File: src/rtl/mseq_sync_ctrl.sv
// Frame-sync controller for the m-sequence decoder: acquires and tracks frame timing from
// per-chip correlation scores, and packs per-frame polarity bits into bytes (MSB first).
module mseq_sync_ctrl #(
    parameter int unsigned LEN      = 31,
    parameter int unsigned SW       = 6,
    parameter int unsigned THRESH   = 28,
    parameter int unsigned VERIFY_N = 2,
    parameter int unsigned MISS_N   = 3
) (
    input  logic                    clk,
    input  logic                    rst_n,
    input  logic                    en,
    input  logic [SW-1:0]           score,
    output logic                    dec_clr,
    output logic                    lock,
    output logic                    frame_stb,
    output logic [$clog2(LEN)-1:0]  phase,
    output logic [7:0]              data,
    output logic                    data_vld
);

    localparam int unsigned PW = $clog2(LEN);
    localparam int unsigned VW = $clog2(VERIFY_N + 1);
    localparam int unsigned MW = $clog2(MISS_N + 1);

    localparam logic [SW-1:0] LEN_S   = SW'(LEN);
    localparam logic [SW-1:0] THR_S   = SW'(THRESH);
    localparam logic [SW-1:0] NEG_S   = SW'(LEN - THRESH);
    localparam logic [PW-1:0] PH_LAST = PW'(LEN - 1);
    localparam logic [VW-1:0] V_LAST  = VW'(VERIFY_N - 1);
    localparam logic [MW-1:0] M_LAST  = MW'(MISS_N - 1);

    typedef enum logic [1:0] {StSearch, StVerify, StLock} state_e;

    state_e        state;
    logic [VW-1:0] vcnt;
    logic [MW-1:0] miss;
    logic [2:0]    bitcnt;
    logic [6:0]    shift;

    logic [SW-1:0] sc;
    logic          pos_pk;
    logic          neg_pk;
    logic          pk;
    logic          expct;
    logic [PW-1:0] phase_nxt;

    always_comb begin
        sc        = (score > LEN_S) ? LEN_S : score;
        pos_pk    = (sc >= THR_S);
        neg_pk    = (sc <= NEG_S);
        pk        = pos_pk | neg_pk;
        expct     = (phase == PH_LAST);
        // Wrapping to 0 on the expected boundary doubles as the accepted-boundary reset.
        phase_nxt = expct ? '0 : phase + 1'b1;
    end

    always_ff @(posedge clk or negedge rst_n) begin
        if (!rst_n) begin
            state     <= StSearch;
            vcnt      <= '0;
            miss      <= '0;
            bitcnt    <= '0;
            shift     <= '0;
            phase     <= '0;
            data      <= '0;
            lock      <= 1'b0;
            dec_clr   <= 1'b0;
            frame_stb <= 1'b0;
            data_vld  <= 1'b0;
        end else begin
            dec_clr   <= 1'b0;
            frame_stb <= 1'b0;
            data_vld  <= 1'b0;
            if (en) begin
                phase <= phase_nxt;
                unique case (state)
                    StSearch: begin
                        if (pk) begin
                            phase <= '0;
                            vcnt  <= '0;
                            state <= StVerify;
                        end
                    end
                    StVerify: begin
                        if (expct) begin
                            if (pk) begin
                                vcnt <= vcnt + 1'b1;
                                if (vcnt == V_LAST) begin
                                    state  <= StLock;
                                    lock   <= 1'b1;
                                    miss   <= '0;
                                    bitcnt <= '0;
                                    shift  <= '0;
                                end
                            end else begin
                                state   <= StSearch;
                                dec_clr <= 1'b1;
                            end
                        end
                    end
                    StLock: begin
                        if (expct) begin
                            frame_stb <= 1'b1;
                            if (pk) begin
                                miss <= '0;
                                if (bitcnt == 3'd7) begin
                                    data     <= {shift, pos_pk};
                                    data_vld <= 1'b1;
                                    bitcnt   <= '0;
                                    shift    <= '0;
                                end else begin
                                    shift  <= {shift[5:0], pos_pk};
                                    bitcnt <= bitcnt + 1'b1;
                                end
                            end else begin
                                miss <= miss + 1'b1;
                                if (miss == M_LAST) begin
                                    state   <= StSearch;
                                    lock    <= 1'b0;
                                    dec_clr <= 1'b1;
                                    miss    <= '0;
                                    bitcnt  <= '0;
                                    shift   <= '0;
                                end
                            end
                        end
                    end
                    default: state <= StSearch;
                endcase
            end
        end
    end

endmodule

File: config.mk
export PLATFORM = ihp-sg13g2
export DESIGN_NAME = mseq_sync_ctrl
export DESIGN_NICKNAME = d
export VERILOG_FILES = /design/src/rtl/mseq_sync_ctrl.sv
export SDC_FILE = /design/constraint.sdc
export NUM_CORES = 1
export LEC_CHECK = 0
export BUFFER_PORTS_ARGS = -buffer_cell sg13g2_buf_2
export CAP_MARGIN = 30
export CORE_MARGIN = 20
export CORE_UTILIZATION = 35
export CTS_BUF_LIST = sg13g2_buf_8
export CTS_CLUSTER_SIZE = 7
export DETAILED_ROUTE_END_ITERATION = 10
export PLACE_DENSITY = 0.62
export RECOVER_POWER = 100
export SETUP_SLACK_MARGIN = 0.15
export SYNTH_ARGS = -nofsm -noshare
export SYNTH_HDL_FRONTEND = slang
export SYNTH_SLANG_ARGS = --single-unit
File: constraint.sdc
create_clock -name clk -period 1.1 [get_ports clk]
set_input_delay 0.055 -clock clk [delete_from_list [all_inputs] [get_ports clk]]
set_output_delay 0.055 -clock clk [all_outputs]
set_load 0.05 [all_outputs]
-- Word-level counts from Yosys, hierarchy flattened
Index checks and enable logic that the tools add are counted.
- register bits after elaboration: 33
- output and inout bits: 17
- logic and storage cells: 104
- add/sub/neg operators: 4
- magnitude comparators: 3
- equality and inequality tests: 15
- mux-type cells: 61
- bitwise gates (word level): 1
- reductions and logical operators: 9
- operators with widths (cell ; number):
    $mux 7 ; 7
    $mux 2 ; 16
    $mux 3 ; 7
    $mux 1 ; 20
    $mux 5 ; 3
    $ne 2x2->1 const B ; 7
    $pmux 7 s2 ; 1
    $reduce_and 7->1 ; 2
    $reduce_and 5->1 ; 2
    $pmux 2 s2 ; 2
    $reduce_and 8->1 ; 1
    $ge 6x5->1 const B ; 1
    $gt 6x5->1 const B ; 1
    $le 6x2->1 const B ; 1
    $mux 6 ; 1
    $ne 3x3->1 const B ; 2
    $pmux 2 s3 ; 1
    $pmux 3 s2 ; 1
    $reduce_and 6->1 ; 1
    $add 5x1->5 const B ; 1
    $eq 5x5->1 const B ; 1
    $add 2x1->2 const B ; 2
    $eq 2x1->1 const B ; 2
    $eq 2x2->1 const B ; 2
    other kinds (6) ; 8

-- Depth between registers and ports, before layout
Gate-level depths: netlist of run 1.
- word-level depth: 8
- gate-level depth with buffers: 7
- depth with buffers taken out: 5

-- Worst setup path after synthesis of run 1
Ideal clock, no wire load.
- path kind: reg2reg
- from: reg phase[4]
- to: reg data[0]
- setup time: 0.123 ns
- arrival time: 1.220 ns
- path slack: -0.244 ns
- cell stages (with the launch flop): 6
- clock period less this slack: 1.344 ns
- cells stage by stage: dfrbpq_1 -> nor2b_2 -> nand4_1 -> buf_4 -> nor3_2 -> mux2_1
- cells in the longest elaborated chain, start to end: 2
- ends and longest elaborated chain (element ; line ; text):
    start: declaration ; 17 ; output logic [$clog2(LEN)-1:0] phase,
    start signal: assignment ; 76 ; phase <= phase_nxt;
    $eq 5x5->1 ; 53 ; expct = (phase == PH_LAST);
    $reduce_and 5->1 (no source line) ; -- ;
    end signal: assignment ; 108 ; data <= {shift, pos_pk};
    end: declaration ; 18 ; output logic [7:0] data,
Every way passes these cells.
A chain may end at the register's enable or synchronous reset.

-- Final worst setup path of run 1
- from: reg phase[4]
- to: reg lock
- cells in the longest elaborated chain, start to end: 3
- elaborated cells between the ends (all ways): 4
- classes of those cells: eq/ne: 3; reduce/logical: 1
- ends and longest elaborated chain (element ; line ; text):
    $eq 5x5->1 * ; 53 ;
    $ne 2x2->1 (no source line) ; -- ;
    $reduce_and 8->1 (no source line) * ; -- ;
    end signal: assignment ; 67 ; lock <= 1'b0;
    end signal: assignment ; 91 ; lock <= 1'b1;
    end signal: assignment ; 120 ; lock <= 1'b0;
    end: declaration ; 15 ; output logic lock,
Mark *: on every way between the ends. The rest lies on a longest branch, timed or not.

==> results of run 1 <==
synth_stat cells:
library cell  number  area, um2
or3_1              1      12.70
buf_4              2      29.03
nor3_2             1      16.33
nor2_2             1      10.89
xnor2_1            2      29.03
nand3b_1           1      12.70
inv_1             10      54.43
nor2_1            11      79.83
o21ai_1            7      63.50
xor2_1             2      29.03
nand4_1            6      65.32
nor3_1             1      9.072
and2_2             1      10.89
nand2b_1           5      45.36
and4_1             1      14.52
nor2b_1            3      27.22
nand2_2            1      10.89
and2_1             6      54.43
nand2_1           12      87.09
a21o_1             2      25.40
a21oi_1            3      27.22
mux2_1            16      290.3
or4_1              2      29.03
nor4_1             3      32.66
dfrbpq_1          33       1617
buf_1              2      14.52
a22oi_1            3      32.55
buf_8              1      23.59
nor2b_2            1      12.70
nand3_1           10      90.72
and3_1             3      38.10
logic make-up (layout without fill, tap and decap cells):
group	after synthesis	in the layout	synth area share
and+or+nand+nor	70	70	0.2281
xor gates and xnor gates	4	4	0.02005
DFF	33	33	0.5583
muxes	16	16	0.1003
AOI/OAI and AO/OA	15	15	0.05134
buffers and inverters	15	92	0.04198
path summary, 6_finish.rpt:
path	endpoint	slack, ps	cells past startpoint
hold / removal	lock$_DFFE_PN0P_	200	1
setup reg to reg	lock$_DFFE_PN0P_	70	7
hold reg to reg	bitcnt[2]$_DFFE_PN0P_	300	2
setup / recovery	lock$_DFFE_PN0P_	70	7
max in group asynchronous	shift[4]$_DFFE_PN0P_	390	3
min in group clk	data[0]$_DFFE_PN0P_	220	4
metal layers:
| layer | global-route usage | routed length [um] |
|---|---|---|
| Metal5 | 0 | 0 |
| Metal4 | 0 | 58 |
| Metal3 | 0.07191 | 2324 |
| Metal2 | 0.1014 | 2806 |
through the flow:
step | instance area (um2) | total power [uW]
floorplan | 2903 | 2102
global placement | 3293 | 2243
detailed placement | 3293 | 2260
CTS | 3652 | 3268
global route | 3701 | 3385
finish | 3701 | 3249
area by class of cell:
class,count,share of cell area
Multi-Input combinational cell,105,0.3275
Clock inverter,7,0.01029
Inverter,10,0.01471
Clock buffer,9,0.05735
Timing Repair Buffer,66,0.1515
Sequential cell,33,0.4387
cell usage in the layout (no fill, tap or decap), types with 3 or more instances in the layout:
cell and n:
buf_2 5, inv_1 17, and2_1 6, nor2_2 3, dfrbpq_1 29, o21ai_1 7
buf_1 56, a22oi_1 3, nand2b_1 4, dfrbpq_2 4, mux2_1 16, nand2_1 11
nand3_1 10, nand4_1 6, buf_8 13, nor2_1 9
state kept, by name, summed over array words and instances, names as in the netlist:
signal	flops
data_vld	1
data	8
bitcnt	3
lock	1
frame_stb	1
state	2
phase	5
shift	7
vcnt	2
dec_clr	1
miss	2
power groups by stage:
stage | logic (uW) | clock network [uW] | registers [uW]
after floorplan | 159 | 0 | 1940
after global placement | 442 | 0 | 1800
after detailed placement | 453 | 0 | 1810
after CTS | 483 | 996 | 1790
after global routing | 534 | 1050 | 1800
final | 492 | 966 | 1790
timing repair:
item | in CTS | in global routing
setup endpoints to repair | 25 | 32
gates resized for setup | 7 | 15
pin swaps | 8 | 7
hold endpoints to repair | 0 | 0
setup buffers | 9 | 6
hold buffers | 0 | 0
==> impl_metrics.ini, run 1 <==
[final_layout]
fill_cells = 478
multi_input_area_um2 = 1212
layout-drive-gt1-share = 0.1652
final_cell_count_no_fill = 230
antenna_cells = 0
final_util = 0.4693
area_growth_pct = 27.82
regArea_um2 = 1624
final_nets = 234

[synth]
netlist_area_um2 = 2896
syn-num-nets = 162
yosysWarnings = 1
synth_seq_cells = 33
synth_cells = 153
syn_avg_cell_area_um2 = 18.93
ys_seq_area_frac = 0.5583
synth_cell_type_count = 31

[grt]
grt_pass1_wl_um = 8049
antenna_found_initial = 0
grt_pass1_vias = 1358
grt_max_degree = 9
grt_use_total = 0.04244
gr-total-overflow = 0

[timing]
slew_headroom = 0.9092
hold_viol = 0
final.min_clock_period_ps = 1034
fin_ws_ps = 65.99
finalCritPeriodShare = 0.9400
rsz0062_at_grt = true
tns_ps = 0
finalSetupViolCount = 0
hold_ws_ps = 196.9
fmax_mhz = 967.1
tightestPinTransition_ps = 227.7
fin_worst_skew_ps = 4.548
drv_fanout = 0
report.final.slew_viol_count = 0

[clocking]
cts_tree = done
clockBufferDepth = 2
clk_pin_slew_ps = 30
cts_made_buffers = 9
cts_sinks = 33
htreeDepth = 3
cts-root-buf = buf_8
clock_latency_ps = 170

[routing]
firstDrtPassIters = 4
wire_per_inst_um = 22.57
finalWirelength_um = 5190
routed_via_density = 5.791
vias = 1332
initialDrtViolationCount = 43
postRouteAntennaNets = 0
drc = 0

[critical_path]
crit_path_max_fanout = 2
required_ps = 1160
cp.arrival_ps = 1090
critical_path.cell_chain = nor2b_2, buf_1, nand4_1, buf_1, nor3_2, nand3_1, nor2b_1
crit-reg2reg-launch = phase[4]$_DFFE_PN0P_
crit_path_end_kind = register
slowest_delay_ps = 180
crit_type = reg2reg
cp_top_family = simple AND/OR/NAND/NOR gates
critPathSlowestCell = dfrbpq_2
crit_top_cell = buf_1
start_kind = register
cp_num_buf_inv = 2
critPathLaunch = phase[4]$_DFFE_PN0P_

[pwr]
p_seq_frac = 0.551
ir_worst_vdd_mv = 5.861
comb_power_share = 0.151
power.density_nw_per_um2 = 877.8
p_int_uw = 2523
cellLeakagePower_uw = 0.2791
power.switching_uw = 725.7
swShare = 0.2233
power.share.clock = 0.297

[job]
max_cap_viol_count = 0

[status]
outcome = complete, no violations

[worst_hold_path]
min_path_type = in2async

[floorplan]
die_h_um = 131.0
io_pins = 26
dieWidth_um = 131.0
std_cell_rows = 23
start_util = 0.3671
core-area_um2 = 7887
die_area_um2 = 17150
taps = 0

[placed_design]
place_congestion = 0.5083
io_buffers = 23
dpl.hpwl_um = 3687
dp.cells = 199
pre_cts_ws_ps = 4.375
Power figures use the tool's default switching activity.
==> run 2, diff against run 1 <==
CTS_BUF_LIST = sg13g2_buf_4   (was sg13g2_buf_8)
clock period = 0.84 ns   (was 1.1 ns; I/O delays follow)
==> run 2 against run 1 <==
The run now ends with negative setup slack unresolved. Power rose by 21%. Highest routed layer unchanged. Clock power fell by 18%. Sequential cell count did not move. Worst setup slack got worse by 240 ps. Global-route usage rose by 0.49 points. Clock skew rose by 1.3 ps.
==> impl_metrics.ini, run 2 (synthesis results as in run 1) <==
[timing]
fin_ws_ps = -172.6
finalCritPeriodShare = 1.205
rsz0062_at_grt = true
hold_viol = 0
slew_headroom = 0.9085
fin_worst_skew_ps = 5.854
tightestPinTransition_ps = 229.3
report.final.slew_viol_count = 0
hold_ws_ps = 130.8
fmax_mhz = 987.6
tns_ps = -4405
finalSetupViolCount = 33
drv_fanout = 0
final.min_clock_period_ps = 1013

[placed_design]
dpl.hpwl_um = 4222
io_buffers = 23
placedInstanceArea_um2 = 3502
place_congestion = 0.5059

[grt]
grt_use_total = 0.04730
antenna_found_initial = 0
grt_pass1_vias = 1496
grt_max_degree = 9
grt_pass1_wl_um = 9007
gr-total-overflow = 0

[status]
violations = negative setup slack
outcome = finished, violations left

[worst_hold_path]
min_path_type = in2async

[critical_path]
r2r_end = data[3]$_DFFE_PN0P_
cp_top_family = simple AND/OR/NAND/NOR gates
crit-reg2reg-launch = phase[1]$_DFFE_PN0P_
critPathSlowestCell = dfrbpq_2
cp_num_buf_inv = 2
slowest_delay_ps = 190
r2r_slack_ps = -170
critical_path.cell_chain = and2_2, nand4_1, buf_4, nor3_2, buf_8, mux2_1
critPathLaunch = phase[1]$_DFFE_PN0P_
crit_type = reg2reg
crit_path_end_kind = register
required_ps = 950
cp.arrival_ps = 1120
start_kind = register
crit_path_max_fanout = 8
r2r_cells = 6

[final_layout]
area_growth_pct = 33.46
final_nets = 257
antenna_cells = 0
largest_registers = data (8), shift (7), phase (5)
final_area_um2 = 3865
top_register = data
final_util = 0.4900
final_common_cell = buf_1
mostFrequentLayoutCells = buf_1, dfrbpq_1, inv_1, mux2_1, buf_2
layout-drive-gt1-share = 0.2174
largest_register_ffs = 8
fill_cells = 470

[routing]
finalWirelength_um = 5447
vias = 1406
postRouteAntennaNets = 0
firstDrtPassIters = 4
wl_metal2_um = 2856
initialDrtViolationCount = 85
drc = 0
routed_via_density = 5.557
route.metal3.wl_um = 2331
wl_metal4_um = 259
wire_per_inst_um = 21.53

[clocking]
htreeDepth = 3
cts_made_buffers = 9
clk_pin_slew_ps = 40
clockBufferDepth = 2
cts_sinks = 33
cts-root-buf = buf_4
clock_latency_ps = 220
cts_hold_buffers = 0
cts_tree = done

[floorplan]
std_cell_rows = 23
dieWidth_um = 131.0
io_pins = 26
die_h_um = 131.0
start_util = 0.3671
taps = 0
die_area_um2 = 17150
core-area_um2 = 7887

[pwr]
cellLeakagePower_uw = 0.2705
finalPower_uw = 3935
power.density_nw_per_um2 = 1018
ir_worst_vdd_mv = 11.30

[job]
max_cap_viol_count = 0
==> run 2: changes by cell type in the layout (fill, tap and decap cells not counted), sizes merged <==
| cell | change |
|---|---|
| buf | +23 |
==> run 2: worst register-to-register path: cells and delay by family (launching register included) <==
family / cells / stage delay (ps)
buffers and inverters: 2 / 240
DFF: 1 / 190
muxes: 1 / 160
and+or+nand+nor: 3 / 320
==> run 2: stage by stage <==
step	worst slack [ps]	std cells
global placement	-168.1	228
floorplan	-390.3	153
global route	-234.7	253
finish	-172.6	253
CTS	-178.0	252
detailed placement	-220.2	228
==> run 2: layout make-up <==
cell class / instances / area, um2 / share of cell area
multi-input cells: 105 / 1236 / 0.3197
repair buffers: 89 / 778.4 / 0.2014
flip-flops and latches: 33 / 1628 / 0.4211
clock buffers: 9 / 130.6 / 0.03380
clock inverters: 7 / 38.10 / 0.009859
inverters: 10 / 54.43 / 0.01408
==> run 2: layer usage <==
layer	vias to the layer above	part of all wire	track usage
Metal1	752	-	-
Metal5	-	0	0
Metal4	0	0.048	0.0002725
Metal3	43	0.43	0.07558
Metal2	611	0.52	0.1188
==> run 2: report_power, final <==
group,total (uW),switching (uW),internal (uW)
Clock,789,373,416
Combinational,838,485,353
Sequential,2310,40.2,2270
Total,3930,899,3040
==> run 2: worst max-delay path by stage <==
stage | endpoint | cells past startpoint
after global placement | data[0]$_DFFE_PN0P_ | 6
after global routing | data[3]$_DFFE_PN0P_ | 6
final | data[3]$_DFFE_PN0P_ | 6
after CTS | data[3]$_DFFE_PN0P_ | 6
after detailed placement | state[1]$_DFFE_PN0P_ | 7
after floorplan | data[0]$_DFFE_PN0P_ | 5
==> run 2: repair_timing <==
action,in CTS,in global routing
endpoints found under the setup margin,37,38
pin swaps,15,1
hold endpoints to repair,0,0
resized for setup,23,10
setup buffers,8,1
==> run 3, diff against run 2 <==
CORE_UTILIZATION = 52   (was 35)
PLACE_DENSITY = 0.85   (was 0.62)
==> run 3 against run 2 <==
The flow still finishes with violations (negative setup slack). Sequential cell count is the same. Global-route usage rose by 1.9 points. Final area rose by 1.0%. Utilization up 24 points. Register-to-register slack lost 80 ps. Critical endpoint is now miss[0]$_DFFE_PN0P_. Highest routed layer unchanged.
==> impl_metrics.ini, run 3 (synthesis results as in run 1) <==
[status]
outcome = finished, violations left
violations = negative setup slack

[routing]
routed_via_density = 5.884
firstDrtPassIters = 4
finalWirelength_um = 5834
vias = 1465
initialDrtViolationCount = 96
wl_metal2_um = 3072
drc = 0
wl_metal4_um = 392
wire_per_inst_um = 23.43
postRouteAntennaNets = 0
route.metal3.wl_um = 2369
top_layer = Metal4

[clocking]
cts_made_buffers = 9
clockBufferDepth = 2
clk_pin_slew_ps = 40
cts_sinks = 33
htreeDepth = 3
cts_tree = done
clock_latency_ps = 220
cts-root-buf = buf_4

[placed_design]
dpl.hpwl_um = 4144
place_congestion = 0.5043
io_buffers = 23

[worst_hold_path]
min_path_type = in2async

[critical_path]
slowest_delay_ps = 190
start_kind = register
crit_path_end_kind = register
crit_top_cell = buf_4
required_ps = 930
critPathSlowestCell = dfrbpq_2
critical_path.cell_chain = nor2b_2, nand4_1, buf_4, buf_1, buf_4, nor4_2, nand2_1, o21ai_1
cp.arrival_ps = 1180
crit_path_max_fanout = 5
crit_type = reg2reg

[final_layout]
final_common_cell = buf_1
final_nets = 253
top_register = data
final_util = 0.7307
fill_cells = 227
area_growth_pct = 34.84
mostFrequentLayoutCells = buf_1, dfrbpq_1, inv_1, mux2_1, buf_2
largest_registers = data (8), shift (7), phase (5)
largest_register_ffs = 8
antenna_cells = 0
layout-drive-gt1-share = 0.2329

[floorplan]
die_h_um = 114.6
core-area_um2 = 5343
start_util = 0.5419
taps = 0
io_pins = 26
std_cell_rows = 19
die_area_um2 = 13140
dieWidth_um = 114.6

[grt]
antenna_found_initial = 0
grt_pass1_wl_um = 9115
grt_max_degree = 9
gr-total-overflow = 0
grt_pass1_vias = 1441
grt_use_total = 0.06599

[timing]
slew_headroom = 0.9002
hold_ws_ps = 100.9
hold_viol = 0
final.min_clock_period_ps = 1091
fin_worst_skew_ps = 5.942
rsz0062_at_grt = true
report.final.slew_viol_count = 0
tightestPinTransition_ps = 250.4
fin_ws_ps = -251.3
finalSetupViolCount = 33
finalCritPeriodShare = 1.299
drv_fanout = 0
fmax_mhz = 916.4

[pwr]
ir_worst_vdd_mv = 11.43
cellLeakagePower_uw = 0.1191
finalPower_uw = 4123
power.density_nw_per_um2 = 1056

[job]
max_cap_viol_count = 0
[run 3: per-stage QoR]
step | setup WS, ps | instance area, um2 | cells | TNS (ps)
2_1_floorplan | -390.3 | 2912 | 153 | -6995
6_report | -251.3 | 3905 | 249 | -6389
3_3_place_gp | -193.1 | 3507 | 224 | -4897
5_1_grt | -285.1 | 3905 | 249 | -7326
3_5_place_dp | -254.4 | 3507 | 224 | -5383
4_1_cts | -197.1 | 3901 | 247 | -5374
[run 3: report_power, final]
| group | internal [uW] | switching, uW |
|---|---|---|
| clock | 417 | 394 |
| combinational | 478 | 515 |
| sequential | 2270 | 54.4 |
| total | 3160 | 963 |
[run 3: worst paths after layout]
| kind | depth (start not counted) | slack [ps] | to | start |
|---|---|---|---|---|
| max | 8 | -250 | miss[0]$_DFFE_PN0P_ | phase[4]$_DFFE_PN0P_ |
| min | 1 | 100 | shift[4]$_DFFE_PN0P_ | rst_n |
| max reg2reg | 8 | -250 | miss[0]$_DFFE_PN0P_ | phase[4]$_DFFE_PN0P_ |
| min reg2reg | 1 | 320 | data[1]$_DFFE_PN0P_ | data[1]$_DFFE_PN0P_ |
| max in group asynchronous | 3 | 310 | bitcnt[2]$_DFFE_PN0P_ | rst_n |
| min in group clk | 5 | 150 | phase[1]$_DFFE_PN0P_ | en |
[run 3: critical path, delay by kind of cell, from the launching register on]
kind | cells | cell delay, ps
AND/OR/NAND/NOR | 4 | 450
flip-flops | 1 | 190
buffers and inverters | 3 | 290
AO/OA/AOI/OAI | 1 | 50
[run 3: timing repair]
item | in CTS | in global routing
gates resized for setup | 29 | 8
setup buffers | 7 | 2
setup endpoints to repair | 38 | 38
pin swaps | 9 | 7
hold buffers | 0 | 0
[run 3: cell type report]
type / count / area, um2 / share of cell area
sequential: 33 / 1624 / 0.4159
multi-input combinational: 105 / 1237 / 0.3169
timing repair buffer: 85 / 820.1 / 0.2100
clock buffer: 9 / 130.6 / 0.03346
inverter: 10 / 54.43 / 0.01394
clock inverter: 7 / 38.10 / 0.009758
[run 3: layer usage]
layer / GRT usage / up-vias
Metal5: 0 / -
Metal4: 0.001500 / 0
Metal3: 0.09536 / 62
Metal2: 0.1777 / 661
Metal1: - / 742
